--- src/rtl/alu_pkg.sv ---
// alu_pkg: shared definitions for the handshaked EX-stage ALU.
//   - 4-bit op-code constants (ALU_AND .. ALU_MUL); codes 11xx are undefined.
//   - FSM state encoding used by alu_pipe_hs.
package alu_pkg;

  localparam logic [3:0] ALU_AND  = 4'b0000;
  localparam logic [3:0] ALU_OR   = 4'b0001;
  localparam logic [3:0] ALU_ADD  = 4'b0010;
  localparam logic [3:0] ALU_SUB  = 4'b0011;
  localparam logic [3:0] ALU_SLT  = 4'b0100;
  localparam logic [3:0] ALU_SLTU = 4'b0101;
  localparam logic [3:0] ALU_XOR  = 4'b0110;
  localparam logic [3:0] ALU_NOR  = 4'b0111;
  localparam logic [3:0] ALU_SLL  = 4'b1000;
  localparam logic [3:0] ALU_SRL  = 4'b1001;
  localparam logic [3:0] ALU_SRA  = 4'b1010;
  localparam logic [3:0] ALU_MUL  = 4'b1011;

  typedef enum logic [1:0] {
    S_IDLE = 2'd0,
    S_MUL  = 2'd1,
    S_DONE = 2'd2
  } state_t;

endpackage

--- src/rtl/alu_mul_seq.sv ---
// alu_mul_seq: iterative shift-add multiplier, one multiplier bit per cycle.
// Ports:
//   clock, reset : rising-edge clock, synchronous active-high reset
//   start        : latch a/b and begin (ignored while reset is high)
//   a, b         : multiplicand / multiplier (WIDTH bits, unsigned)
//   busy         : an operation is in flight
//   done         : high during the last step cycle; product is final then
//   product      : 2*WIDTH-bit product, valid while done is high
module alu_mul_seq #(
  parameter int WIDTH = 16
) (
  input  logic               clock,
  input  logic               reset,
  input  logic               start,
  input  logic [WIDTH-1:0]   a,
  input  logic [WIDTH-1:0]   b,
  output logic               busy,
  output logic               done,
  output logic [2*WIDTH-1:0] product
);

  localparam int SHW = $clog2(WIDTH);
  localparam logic [SHW-1:0] LAST = SHW'(WIDTH - 1);

  logic [SHW-1:0]     cnt;
  logic [2*WIDTH-1:0] acc;
  logic [2*WIDTH-1:0] a_sh;
  logic [WIDTH-1:0]   b_sh;

  // product is the accumulator after the current step, so the top level can
  // register the final value on the same edge the last step completes.
  assign product = acc + (b_sh[0] ? a_sh : '0);
  assign done    = busy & (cnt == LAST);

  always_ff @(posedge clock) begin
    if (reset) begin
      busy <= 1'b0;
      cnt  <= '0;
    end else if (start) begin
      busy <= 1'b1;
      cnt  <= '0;
    end else if (busy) begin
      cnt <= cnt + 1'b1;
      if (done) busy <= 1'b0;
    end
  end

  always_ff @(posedge clock) begin
    if (start) begin
      acc  <= '0;
      a_sh <= {{WIDTH{1'b0}}, a};
      b_sh <= b;
    end else if (busy) begin
      acc  <= product;
      a_sh <= a_sh << 1;
      b_sh <= b_sh >> 1;
    end
  end

endmodule

--- src/rtl/alu_pipe_hs.sv ---
// alu_pipe_hs: EX-stage ALU with valid/ready handshake on both sides.
// Single-cycle ops register their result on the accept edge; MUL runs in the
// iterative multiplier and registers its result when the last step finishes.
// Ports:
//   clock, reset          : rising-edge clock, synchronous active-high reset
//   in_valid / in_ready   : operation handshake (accept = in_valid & in_ready)
//   input1, input2        : operands; input2[SHW-1:0] is the shift amount
//   ALUControl            : 4-bit op code
//   out_valid / out_ready : result handshake
//   result                : registered WIDTH-bit result
//   zero, negative, carry, overflow, illegal : registered status flags
module alu_pipe_hs #(
  parameter int WIDTH = 16,
  parameter int SHW   = $clog2(WIDTH)
) (
  input  logic             clock,
  input  logic             reset,
  input  logic             in_valid,
  output logic             in_ready,
  input  logic [WIDTH-1:0] input1,
  input  logic [WIDTH-1:0] input2,
  input  logic [3:0]       ALUControl,
  output logic             out_valid,
  input  logic             out_ready,
  output logic [WIDTH-1:0] result,
  output logic             zero,
  output logic             negative,
  output logic             carry,
  output logic             overflow,
  output logic             illegal
);

  import alu_pkg::*;

  state_t state, state_nxt;

  logic accept, is_mul, mul_start, mul_busy, mul_done;
  logic load_alu, load_mul;
  logic [2*WIDTH-1:0] mul_product;

  logic signed [WIDTH-1:0] a_s, b_s;
  logic [WIDTH:0]          sum_w, diff_w;
  logic [SHW-1:0]          shamt;

  logic [WIDTH-1:0] alu_res, res_nxt;
  logic alu_carry, alu_ovf, alu_ill;
  logic carry_nxt, ovf_nxt, ill_nxt;

  // Signed overflow: same-sign addends yielding a result of the other sign.
  function automatic logic add_ovf(input logic sa, input logic sb, input logic sr);
    return (sa == sb) && (sr != sa);
  endfunction

  // Signed overflow for a - b: differing signs and result sign differs from a.
  function automatic logic sub_ovf(input logic sa, input logic sb, input logic sr);
    return (sa != sb) && (sr != sa);
  endfunction

  alu_mul_seq #(.WIDTH(WIDTH)) u_mul (
    .clock   (clock),
    .reset   (reset),
    .start   (mul_start),
    .a       (input1),
    .b       (input2),
    .busy    (mul_busy),
    .done    (mul_done),
    .product (mul_product)
  );

  // Single-cycle datapath, evaluated on the live operands at the accept edge.
  always_comb begin
    a_s       = input1;
    b_s       = input2;
    shamt     = input2[SHW-1:0];
    sum_w     = {1'b0, input1} + {1'b0, input2};
    diff_w    = {1'b0, input1} - {1'b0, input2};
    alu_res   = '0;
    alu_carry = 1'b0;
    alu_ovf   = 1'b0;
    alu_ill   = 1'b0;
    case (ALUControl)
      ALU_AND:  alu_res = input1 & input2;
      ALU_OR:   alu_res = input1 | input2;
      ALU_ADD: begin
        alu_res   = sum_w[WIDTH-1:0];
        alu_carry = sum_w[WIDTH];
        alu_ovf   = add_ovf(input1[WIDTH-1], input2[WIDTH-1], sum_w[WIDTH-1]);
      end
      ALU_SUB: begin
        alu_res   = diff_w[WIDTH-1:0];
        alu_carry = diff_w[WIDTH];
        alu_ovf   = sub_ovf(input1[WIDTH-1], input2[WIDTH-1], diff_w[WIDTH-1]);
      end
      ALU_SLT:  alu_res = {{(WIDTH-1){1'b0}}, (a_s < b_s)};
      ALU_SLTU: alu_res = {{(WIDTH-1){1'b0}}, (input1 < input2)};
      ALU_XOR:  alu_res = input1 ^ input2;
      ALU_NOR:  alu_res = ~(input1 | input2);
      ALU_SLL:  alu_res = input1 << shamt;
      ALU_SRL:  alu_res = input1 >> shamt;
      ALU_SRA:  alu_res = a_s >>> shamt;
      ALU_MUL:  alu_res = '0;
      default:  alu_ill = 1'b1;
    endcase
  end

  // Handshake and next-state logic.
  always_comb begin
    state_nxt = state;
    in_ready  = 1'b0;
    out_valid = 1'b0;
    case (state)
      S_IDLE: in_ready = 1'b1;
      S_DONE: begin
        out_valid = 1'b1;
        in_ready  = out_ready;
      end
      default: ;
    endcase

    accept    = in_valid & in_ready;
    is_mul    = (ALUControl == ALU_MUL);
    mul_start = accept & is_mul;

    case (state)
      S_IDLE: if (accept) state_nxt = is_mul ? S_MUL : S_DONE;
      S_MUL: begin
        if (mul_done)       state_nxt = S_DONE;
        // An idle multiplier without done cannot deliver; do not hang here.
        else if (!mul_busy) state_nxt = S_IDLE;
      end
      S_DONE: begin
        if (accept)         state_nxt = is_mul ? S_MUL : S_DONE;
        else if (out_ready) state_nxt = S_IDLE;
      end
      default: state_nxt = S_IDLE;
    endcase

    load_alu  = accept & ~is_mul;
    load_mul  = (state == S_MUL) & mul_done;
    res_nxt   = load_mul ? mul_product[WIDTH-1:0] : alu_res;
    carry_nxt = load_mul ? 1'b0 : alu_carry;
    ovf_nxt   = load_mul ? (|mul_product[2*WIDTH-1:WIDTH]) : alu_ovf;
    ill_nxt   = load_mul ? 1'b0 : alu_ill;
  end

  // Output register stage: result and flags captured together.
  always_ff @(posedge clock) begin
    if (reset) begin
      state    <= S_IDLE;
      result   <= '0;
      zero     <= 1'b0;
      negative <= 1'b0;
      carry    <= 1'b0;
      overflow <= 1'b0;
      illegal  <= 1'b0;
    end else begin
      state <= state_nxt;
      if (load_alu | load_mul) begin
        result   <= res_nxt;
        zero     <= (res_nxt == '0);
        negative <= res_nxt[WIDTH-1];
        carry    <= carry_nxt;
        overflow <= ovf_nxt;
        illegal  <= ill_nxt;
      end
    end
  end

endmodule

--- config.mk ---
export PLATFORM = asap7
export DESIGN_NAME = alu_pipe_hs
export DESIGN_NICKNAME = d
export VERILOG_FILES = /design/src/rtl/alu_pkg.sv /design/src/rtl/alu_mul_seq.sv /design/src/rtl/alu_pipe_hs.sv
export SDC_FILE = /design/constraint.sdc
export NUM_CORES = 1
export LEC_CHECK = 0
export ABC_AREA = 0
export ABC_CLOCK_PERIOD_IN_PS = 871
export BUFFER_PORTS_ARGS = -buffer_cell BUFx2_ASAP7_75t_R
export CORE_ASPECT_RATIO = 0.5
export CORE_MARGIN = 1
export CORE_UTILIZATION = 45
export CORNER = BC
export DETAILED_ROUTE_END_ITERATION = 12
export PLACE_DENSITY = 0.71
export SYNTH_ARGS = -nofsm -noshare
export SYNTH_HDL_FRONTEND = slang
export SYNTH_SLANG_ARGS = --single-unit
--- constraint.sdc ---
# times in ps, capacitances in fF
create_clock -name clock -period 871 [get_ports clock]
set_input_delay 130.65 -clock clock [delete_from_list [all_inputs] [get_ports clock]]
set_output_delay 130.65 -clock clock [all_outputs]
set_load 0.5 [all_outputs]
==> results.tsv, run 1 <==
metric	value	unit
outcome	completed	
Max Clock Freq	1730	MHz
routed wl M4	535	um
GR Layer Usage M4	1.86	%
Clock Skew	3.83	ps
RSZ-0062 raised after global routing	no	
Via density	9.00	
IO Port Bufs	62	
leak pwr	137	nW
Die Footprint	537	um2
die extent in x	31.8	um
crit path DAT	620	ps
Global Route M3 Usage	20.8	%
Clock Tree Root	BUFx8	
largest family of logic cells by synthesized area	compound AO/OA/AOI/OAI gates	
Mapped Area	200	um2
fin crit share	66.3	%
Worst VDD drop	2.06	mV
CTS tree	done	
Layout Nets	1736	
# DRC	0	
vias in the first global route	13886	
Period minus WS final	577	ps
Slew HR	5.25	%
Worst setup SP type	flip-flop	
Final WS setup	294	ps
H-tree depth	3	
Synthesis Warnings	1	
CTS Buf Count	9	
Hold Crit Class	flip-flop to flip-flop	
Clock Path Buffers	2	
max capacitance violation total	0	
final HPWL from detailed placement	3630	um
most common cell after layout, fill and taps aside	AO21x1	
power density over the cells	5590	nW/um2
# IOs	63	
Routed Antenna Nets	0	
Core Region	434	um2
setup_tns	0	ps
count of final hold-check violations	0	
post-synthesis simple-gate area fraction	30.0	%
fin. max-slew vios	0	
ys async rst share	0	%
Pwr Total	1.11	mW
Chip Height	16.9	um
GRT busiest layer	M2	
post-route cell area	199	um2
type of the worst setup path	flip-flop to flip-flop	
adder-cell share of the synthesized area	3.23	%
M2 usage	26.7	%
layout cell share with drive strength beyond 1	40.5	%
crit end category	flip-flop	
fin cells	1835	
placed cell area	196	um2
Main synth FF type	DFFHQNx1	
xor-xnor portion of the synthesized cell area	9.72	%
wire length on M2	1880	um
syn_area_per_cell	0.112	um2
1st-pass router iterations	6	
latest clock arrival within the worst-skew pair	46	ps
syn nets	1825	
gr usage total	10.7	%
global-route wire length before repair	7380	um
Cells after Synth	1783	
CTS Hold Bufs	0	
WL/cell	2.66	um
Worst-path clk slew	23	ps
via count	16508	
most frequent cells in the layout	AO21x1 (150), INVx1 (142), NAND2x1 (137)	
Detailed Route WL	4880	um
Worst EP required	914	ps
Cell variety after synth	45	
M3 WL	2310	um
Placed Instances	1819	
clock sinks	107	
Diodes inserted	0	
setup bufs post-CTS	0	
Detailed Route Iter0 Violations	561	
PostCTS Resize Cnt	0	
# setup viols final	0	
FP Rows	54	
post-synthesis register bit count	107	
GR Overflow Total	0	
Place WS	304	ps
initial core utilization	46.0	%
compound-gate portion of the synthesized area	32.0	%
Worst Tran Pin Value	303	ps
post-synthesis sequential area ratio	15.6	%
GP Congestion	0.638	
synth-to-layout area growth	-0.299	%
Max FO, Critical Path	114	
pin count of the biggest net entering global routing	115	
-- synth_stat cells (3+ instances only) --
cell	number	area share (%)
BUFx2	159	5.8
AO21x1	150	6.6
INVx1	143	3.1
NAND2x1	137	6.0
AND2x2	114	5.0
OA211x2	110	6.4
DFFHQNx1	107	16
XNOR2x2	93	7.5
OA21x2	92	4.7
NOR2x1	81	3.5
OR3x1	79	3.5
OR2x2	70	3.1
AND3x1	64	2.8
MAJx2	46	3.0
OAI21x1	42	2.5
OR4x1	33	1.7
XOR2x2	28	2.2
AND4x1	27	1.4
AO32x1	26	1.5
AOI21x1	24	1.4
OR5x1	22	1.3
AO221x1	21	1.5
AOI211x1	14	1.2
AND5x1	10	0.58
OA31x2	9	0.99
AO31x2	8	0.93
AO211x2	7	0.82
AOI22x1	7	0.51
NAND3x1	7	0.56
OA22x2	7	0.51
AO22x1	5	0.33
NOR3x1	5	0.40
OA222x2	5	0.44
OAI22x1	5	0.37
AO33x2	4	0.29
BUFx3	4	0.18
AO222x2	3	0.26
AOI221x1	3	0.31
BUFx6f	3	0.22
-- where the power goes --
part / total, mW / internal, mW / switching (mW) / leakage, nW
Clock: 0.150 / 0.0792 / 0.0710 / 2.49
Sequential: 0.360 / 0.264 / 0.0961 / 17.2
Combinational: 0.601 / 0.328 / 0.273 / 117
Total: 1.11 / 0.672 / 0.440 / 137
-- layout make-up --
type	instances	area (um2)
clock inverter	2	0.467
clock buffer	14	2.55
multi-input combinational	1366	150
timing repair buffer	67	5.02
fill	2268	235
sequential	107	31.2
inverter	143	6.27
tap	136	3.97
-- through the flow --
stage               hold WS (ps)  util, %
floorplan                   39.1        -
global placement            44.2     45.2
detailed placement          44.6     45.2
CTS                         45.2     45.9
global route                47.4     45.9
finish                      45.6     45.9
-- registers in the layout, indices dropped and copies added, names as in the netlist --
| register | count |
|---|---|
| u_mul.a_sh | 32 |
| u_mul.busy | 1 |
| u_mul.b_sh | 16 |
| overflow | 1 |
| illegal | 1 |
| u_mul.cnt | 4 |
| u_mul.acc | 32 |
| state | 2 |
| carry | 1 |
| zero | 1 |
| result | 16 |
-- path summary, 6_finish.rpt --
path	start	end	cells past startpoint	slack [ps]
setup / recovery	u_mul.b_sh[0]$_DFFE_PP_	overflow$_SDFFE_PP0P_	12	294
hold / removal	u_mul.b_sh[15]$_SDFFCE_PN0P_	u_mul.b_sh[15]$_SDFFCE_PN0P_	2	46
setup reg to reg	u_mul.b_sh[0]$_DFFE_PP_	overflow$_SDFFE_PP0P_	12	294
hold reg to reg	u_mul.b_sh[15]$_SDFFCE_PN0P_	u_mul.b_sh[15]$_SDFFCE_PN0P_	2	46
-- kinds of logic after synthesis --
| logic type | after synthesis |
|---|---|
| flip-flops | 107 |
| XOR/XNOR | 121 |
| buffers and inverters | 310 |
| AO/OA/AOI/OAI | 546 |
| adder cells (fa/ha/maj) | 48 |
| AND/OR/NAND/NOR | 651 |
-- worst max-delay path, cell delays in order, from the launching register on --
cell and delay (ps):
DFFHQNx2 43, BUFx6f 21, INVx1 143, OAI21x1 28, AO32x1 37, AO222x2 39
OR4x1 27, OA211x2 27, XOR2x2 22, OR3x1 19, OR5x1 39, OA211x2 25
OA21x2 17
-- layer usage --
| metal | part of all wire, % | vias to the layer above |
|---|---|---|
| M7 | 0 | - |
| M6 | 0 | 0 |
| M5 | 3.2 | 0 |
| M4 | 11 | 113 |
| M3 | 47 | 1229 |
| M2 | 38 | 9023 |
| M1 | - | 6143 |
No activity file was read; power rests on OpenSTA's default activity.
==> inputs of run 2 (changes only) <==
--- a/config.mk
+++ b/config.mk
@@ -6,14 +6,14 @@
 export NUM_CORES = 1
 export LEC_CHECK = 0
 export ABC_AREA = 0
-export ABC_CLOCK_PERIOD_IN_PS = 871
+export ABC_CLOCK_PERIOD_IN_PS = 470
 export BUFFER_PORTS_ARGS = -buffer_cell BUFx2_ASAP7_75t_R
 export CORE_ASPECT_RATIO = 0.5
 export CORE_MARGIN = 1
 export CORE_UTILIZATION = 45
 export CORNER = BC
 export DETAILED_ROUTE_END_ITERATION = 12
-export PLACE_DENSITY = 0.71
+export PLACE_DENSITY = 0.74
 export SYNTH_ARGS = -nofsm -noshare
 export SYNTH_HDL_FRONTEND = slang
 export SYNTH_SLANG_ARGS = --single-unit
==> constraint.sdc (replaced) <==
# times in ps, capacitances in fF
create_clock -name clock -period 470 [get_ports clock]
set_input_delay 70.5 -clock clock [delete_from_list [all_inputs] [get_ports clock]]
set_output_delay 70.5 -clock clock [all_outputs]
set_load 0.5 [all_outputs]
==> results.tsv, run 2 (synthesized netlist as in run 1, its figures left out) <==
metric	value	unit	change
outcome	completed		
setup bufs post-CTS	0		unchanged
CP Buf/Inv Count	1		-1
Slew HR	40.0	%	+35 points
latest clock arrival within the worst-skew pair	46	ps	about the same
H-tree depth	3		unchanged
power density over the cells	10200	nW/um2	+82%
Clock Tree Root	BUFx8		
most frequent cells in the layout	AO21x1 (150), INVx1 (142), NAND2x1 (137)		
Chip Height	16.9	um	unchanged
via count	16445		-0.38%
Period minus WS final	408	ps	-169 ps
# IOs	63		unchanged
Worst Tran Pin Value	192	ps	-111 ps
Via density	8.87		-1.5%
CTS tree	done		
initial core utilization	46.0	%	unchanged
Worst-path clk slew	17	ps	-6 ps
Worst VDD drop	3.64	mV	+77%
Clock Path Buffers	2		unchanged
WL/cell	2.63	um	-1.1%
Detailed Route WL	4880	um	about the same
vias in the first global route	14022		+0.98%
setup_tns	0	ps	unchanged
# setup viols final	0		unchanged
IO Port Bufs	62		unchanged
global-route wire length before repair	7400	um	+0.30%
Max FO, Critical Path	43		-62%
Layout Nets	1756		+1.2%
fin. max-slew vios	0		unchanged
final HPWL from detailed placement	3730	um	+2.8%
multi-input gate area in the final layout	150	um2	unchanged
Sequential Area	31.2	um2	unchanged
CP max stage cell	DFFHQNx2		
Worst EP required	513	ps	-401 ps
most common cell after layout, fill and taps aside	AO21x1		
Clock Skew	4.37	ps	+0.540 ps
gr usage total	10.7	%	about the same
Routed Antenna Nets	0		unchanged
layout cell share with drive strength beyond 1	41.2	%	+0.69 points
synth-to-layout area growth	0.650	%	
GP Congestion	0.652		+2.3%
FP Rows	54		unchanged
GR Overflow Total	0		unchanged
Die Footprint	537	um2	unchanged
pin count of the biggest net entering global routing	93		-19%
1st-pass router iterations	4		-2
type of the worst setup path	flip-flop to flip-flop		
RSZ-0062 raised after global routing	no		
CTS Hold Bufs	0		unchanged
# DRC	0		unchanged
delay-heaviest family, CP	simple AND/OR/NAND/NOR gates		
R2R setup slack	62	ps	-232 ps
die extent in x	31.8	um	unchanged
crit path DAT	451	ps	-170 ps
final hold slack	39.3	ps	-6.24 ps
critical path, cell by cell	BUFx6f > OR5x1 > AO33x2 > OR3x1 > OR4x1 > OA211x2 > XOR2x2 > OR3x1 > OR5x1 > OA211x2 > OA21x2		
Core Region	434	um2	unchanged
crit end category	flip-flop		
top flop regs	u_mul.a_sh x32, u_mul.acc x32		
clock sinks	107		unchanged
Worst path max stage delay	75	ps	-69 ps
CTS Buf Count	9		unchanged
PostCTS Resize Cnt	0		unchanged
Max Clock Freq	2450	MHz	+42%
Diodes inserted	0		unchanged
count of final hold-check violations	0		unchanged
filler cell count in the final layout	2232		-1.6%
fin crit share	86.7	%	+20 points
leak pwr	139	nW	+1.4%
max capacitance violation total	0		unchanged
Detailed Route Iter0 Violations	566		+0.89%
Worst setup SP type	flip-flop		
Hold Crit Class	primary input to flip-flop		
## run 2: metrics by stage
stage | util, % | setup slack [ps] | power [mW] | cell area [um2] | instances
after floorplan | - | 47.2 | 1.71 | 200 | 1783
after global placement | 45.7 | 64.8 | 1.78 | 198 | 1839
after detailed placement | 45.7 | 62.8 | 1.78 | 198 | 1839
after CTS | 46.3 | 69.3 | 2.04 | 201 | 1855
after global routing | 46.3 | 58.4 | 2.11 | 201 | 1855
final | 46.3 | 62.4 | 2.05 | 201 | 1855
## run 2: path summary, 6_finish.rpt
check	startpoint	end	depth (start not counted)
setup / recovery	u_mul.b_sh[0]$_DFFE_PP_	overflow$_SDFFE_PP0P_	11
hold / removal	reset	state[0]$_SDFFE_PP0P_	2
setup reg to reg	u_mul.b_sh[0]$_DFFE_PP_	overflow$_SDFFE_PP0P_	11
hold reg to reg	result[1]$_SDFFE_PP0P_	result[1]$_SDFFE_PP0P_	1
## run 2: metal layers
layer | wire, um | vias to the layer above | track usage (%)
M7 | 0 | - | 0
M6 | 5 | 0 | 0
M5 | 125 | 4 | 2.07
M4 | 607 | 115 | 2.53
M3 | 2320 | 1207 | 21.1
M2 | 1820 | 8937 | 26.0
M1 | - | 6182 | -
## run 2: cell type report
type | instances | area share [%]
clock buffer | 10 | 1.00
clock inverter | 6 | 0.428
inverter | 143 | 3.12
multi-input combinational | 1366 | 74.4
sequential | 107 | 15.5
tap | 136 | 1.97
timing repair buffer | 87 | 3.51
## run 2: report_power, final
part           total (mW)  internal [mW]  leakage [nW]  switching (mW)
sequential          0.675          0.490          17.2           0.186
clock               0.268          0.126          2.35           0.142
combinational        1.10          0.603           119           0.501
total                2.05           1.22           139           0.828
## run 2: worst register-to-register path, stage delays in order (launching register included)
cell	delay, ps
DFFHQNx2	75
BUFx6f	43
OR5x1	62
AO33x2	36
OR3x1	25
OR4x1	24
OA211x2	26
XOR2x2	21
OR3x1	19
OR5x1	34
OA211x2	24
OA21x2	17
==> inputs of run 3 (changes only) <==
--- a/config.mk
+++ b/config.mk
@@ -10,10 +10,12 @@
 export BUFFER_PORTS_ARGS = -buffer_cell BUFx2_ASAP7_75t_R
 export CORE_ASPECT_RATIO = 0.5
 export CORE_MARGIN = 1
-export CORE_UTILIZATION = 45
+export CORE_UTILIZATION = 58
 export CORNER = BC
+export CTS_BUF_LIST = BUFx4_ASAP7_75t_R BUFx8_ASAP7_75t_R
+export CTS_CLUSTER_SIZE = 28
 export DETAILED_ROUTE_END_ITERATION = 12
-export PLACE_DENSITY = 0.74
+export PLACE_DENSITY = 0.89
 export SYNTH_ARGS = -nofsm -noshare
 export SYNTH_HDL_FRONTEND = slang
 export SYNTH_SLANG_ARGS = --single-unit
==> results.tsv, run 3 (synthesized netlist as in run 1, its figures left out) <==
metric	value	unit	change
Worst VDD drop	3.70	mV	+1.8%
Clock Path Buffers	2		unchanged
count of final hold-check violations	0		unchanged
crit end category	flip-flop		
Max FO, Critical Path	51		+19%
Crit. Startpoint	u_mul.b_sh[0]$_DFFE_PP_		
final core occ	59.1	%	+13 points
Worst setup SP type	flip-flop		
setup_tns	0	ps	unchanged
Place WS	62.5	ps	-0.267 ps
1st-pass router iterations	4		unchanged
Slew HR	51.8	%	+12 points
initial core utilization	58.8	%	+13 points
GR Overflow Total	0		unchanged
most common cell after layout, fill and taps aside	AO21x1		
FP Rows	48		-11%
Diodes inserted	0		unchanged
power density over the cells	10100	nW/um2	-0.82%
Hold Path Cell Cnt	2		unchanged
setup bufs post-CTS	0		unchanged
H-tree depth	3		unchanged
final hold slack	37.6	ps	-1.72 ps
filler cell count in the final layout	1684		-25%
fin. max-slew vios	0		unchanged
IO Port Bufs	62		unchanged
clock sinks	107		unchanged
Sequential Area	31.2	um2	unchanged
Layout Nets	1755		-0.057%
CTS Buf Count	9		unchanged
most frequent cells in the layout	AO21x1 (150), INVx1 (142), NAND2x1 (137)		
Via density	9.11		+2.8%
Worst EP required	513	ps	about the same
Worst-path clk slew	18	ps	+2 ps
Period minus WS final	414	ps	+5.93 ps
hold path startpoint	reset		
vias in the first global route	14494		+3.4%
Die Footprint	427	um2	-21%
Placed Instances	1823		-0.87%
post-route cell area	201	um2	about the same
Clock Tree Root	BUFx8		
Pwr Total	2.03	mW	-0.91%
type of the worst setup path	flip-flop to flip-flop		
Final WS setup	56.4	ps	-5.93 ps
Chip Height	15.1	um	-11%
R2R setup slack	56	ps	-6 ps
leak pwr	138	nW	-0.27%
die extent in x	28.2	um	-11%
# IOs	63		unchanged
RSZ-0062 raised after global routing	no		
Max Clock Freq	2420	MHz	-1.4%
Worst Hold End	state[0]$_SDFFE_PP0P_		
Hold Crit Class	primary input to flip-flop		
Detailed Route WL	4790	um	-1.8%
Routed Antenna Nets	0		unchanged
GP Congestion	0.671		+2.9%
synth-to-layout area growth	0.555	%	about the same
Detailed Route Iter0 Violations	581		+2.7%
global-route wire length before repair	7360	um	-0.62%
PostCTS Resize Cnt	0		unchanged
fin crit share	88.0	%	+1.3 points
gr usage total	13.1	%	+2.5 points
fin cells	1839		-0.86%
CTS tree	done		
via count	16759		+1.9%
max capacitance violation total	0		unchanged
Clock Skew	4.63	ps	+0.263 ps
crit path DAT	457	ps	+6 ps
latest clock arrival within the worst-skew pair	46	ps	about the same
pin count of the biggest net entering global routing	93		unchanged
r2r endpoint	overflow$_SDFFE_PP0P_		
top flop regs	u_mul.a_sh x32, u_mul.acc x32		
outcome	completed		
Reg-to-Reg Start	u_mul.b_sh[0]$_DFFE_PP_		
# setup viols final	0		unchanged
layout cell share with drive strength beyond 1	41.2	%	about the same
CTS Hold Bufs	0		unchanged
Core Region	339	um2	-22%
placed cell area	198	um2	-0.27%
Worst Tran Pin Value	154	ps	-37.9 ps
# DRC	0		unchanged
WL/cell	2.61	um	-0.91%
final HPWL from detailed placement	3600	um	-3.4%
multi-input gate area in the final layout	150	um2	unchanged
Worst Reg-to-Reg Cells	11		unchanged
run 3: critical path: stages (launching register included):
cell      delay [ps]
DFFHQNx2          78
BUFx6f            42
OR5x1             40
AO33x2            31
OA221x2           27
OR5x1             33
AND3x2            18
XNOR2x2           20
OR5x1             31
OR5x1             36
OA211x2           23
OA21x2            17
run 3: worst max path at each step:
stage | end | slack [ps] | cells past startpoint
6_report | overflow$_SDFFE_PP0P_ | 56 | 11
5_1_grt | overflow$_SDFFE_PP0P_ | 53 | 11
4_1_cts | overflow$_SDFFE_PP0P_ | 68 | 11
3_5_place_dp | zero$_SDFFE_PP0P_ | 63 | 12
3_3_place_gp | zero$_SDFFE_PP0P_ | 66 | 12
2_1_floorplan | zero$_SDFFE_PP0P_ | 47 | 15
run 3: area by class of cell:
| cell class | count | share of cell area [%] |
|---|---|---|
| clock buffer | 9 | 0.784 |
| timing repair buffer | 86 | 3.47 |
| sequential | 107 | 15.6 |
| tap | 121 | 1.76 |
| clock inverter | 7 | 0.813 |
| multi-input combinational | 1366 | 74.5 |
| inverter | 143 | 3.12 |
run 3: power by group:
group / total (mW) / internal, mW / switching [mW] / leakage (nW)
logic: 1.10 / 0.601 / 0.501 / 119
clock network: 0.249 / 0.102 / 0.147 / 2.05
registers: 0.678 / 0.489 / 0.189 / 17.2
run 3: layer usage:
metal	up-vias	wire [um]	GRT usage (%)
M7	-	0	0
M6	0	7	0
M5	10	141	2.61
M4	165	720	3.02
M3	1506	2350	26.8
M2	8898	1570	30.9
M1	6180	-	-
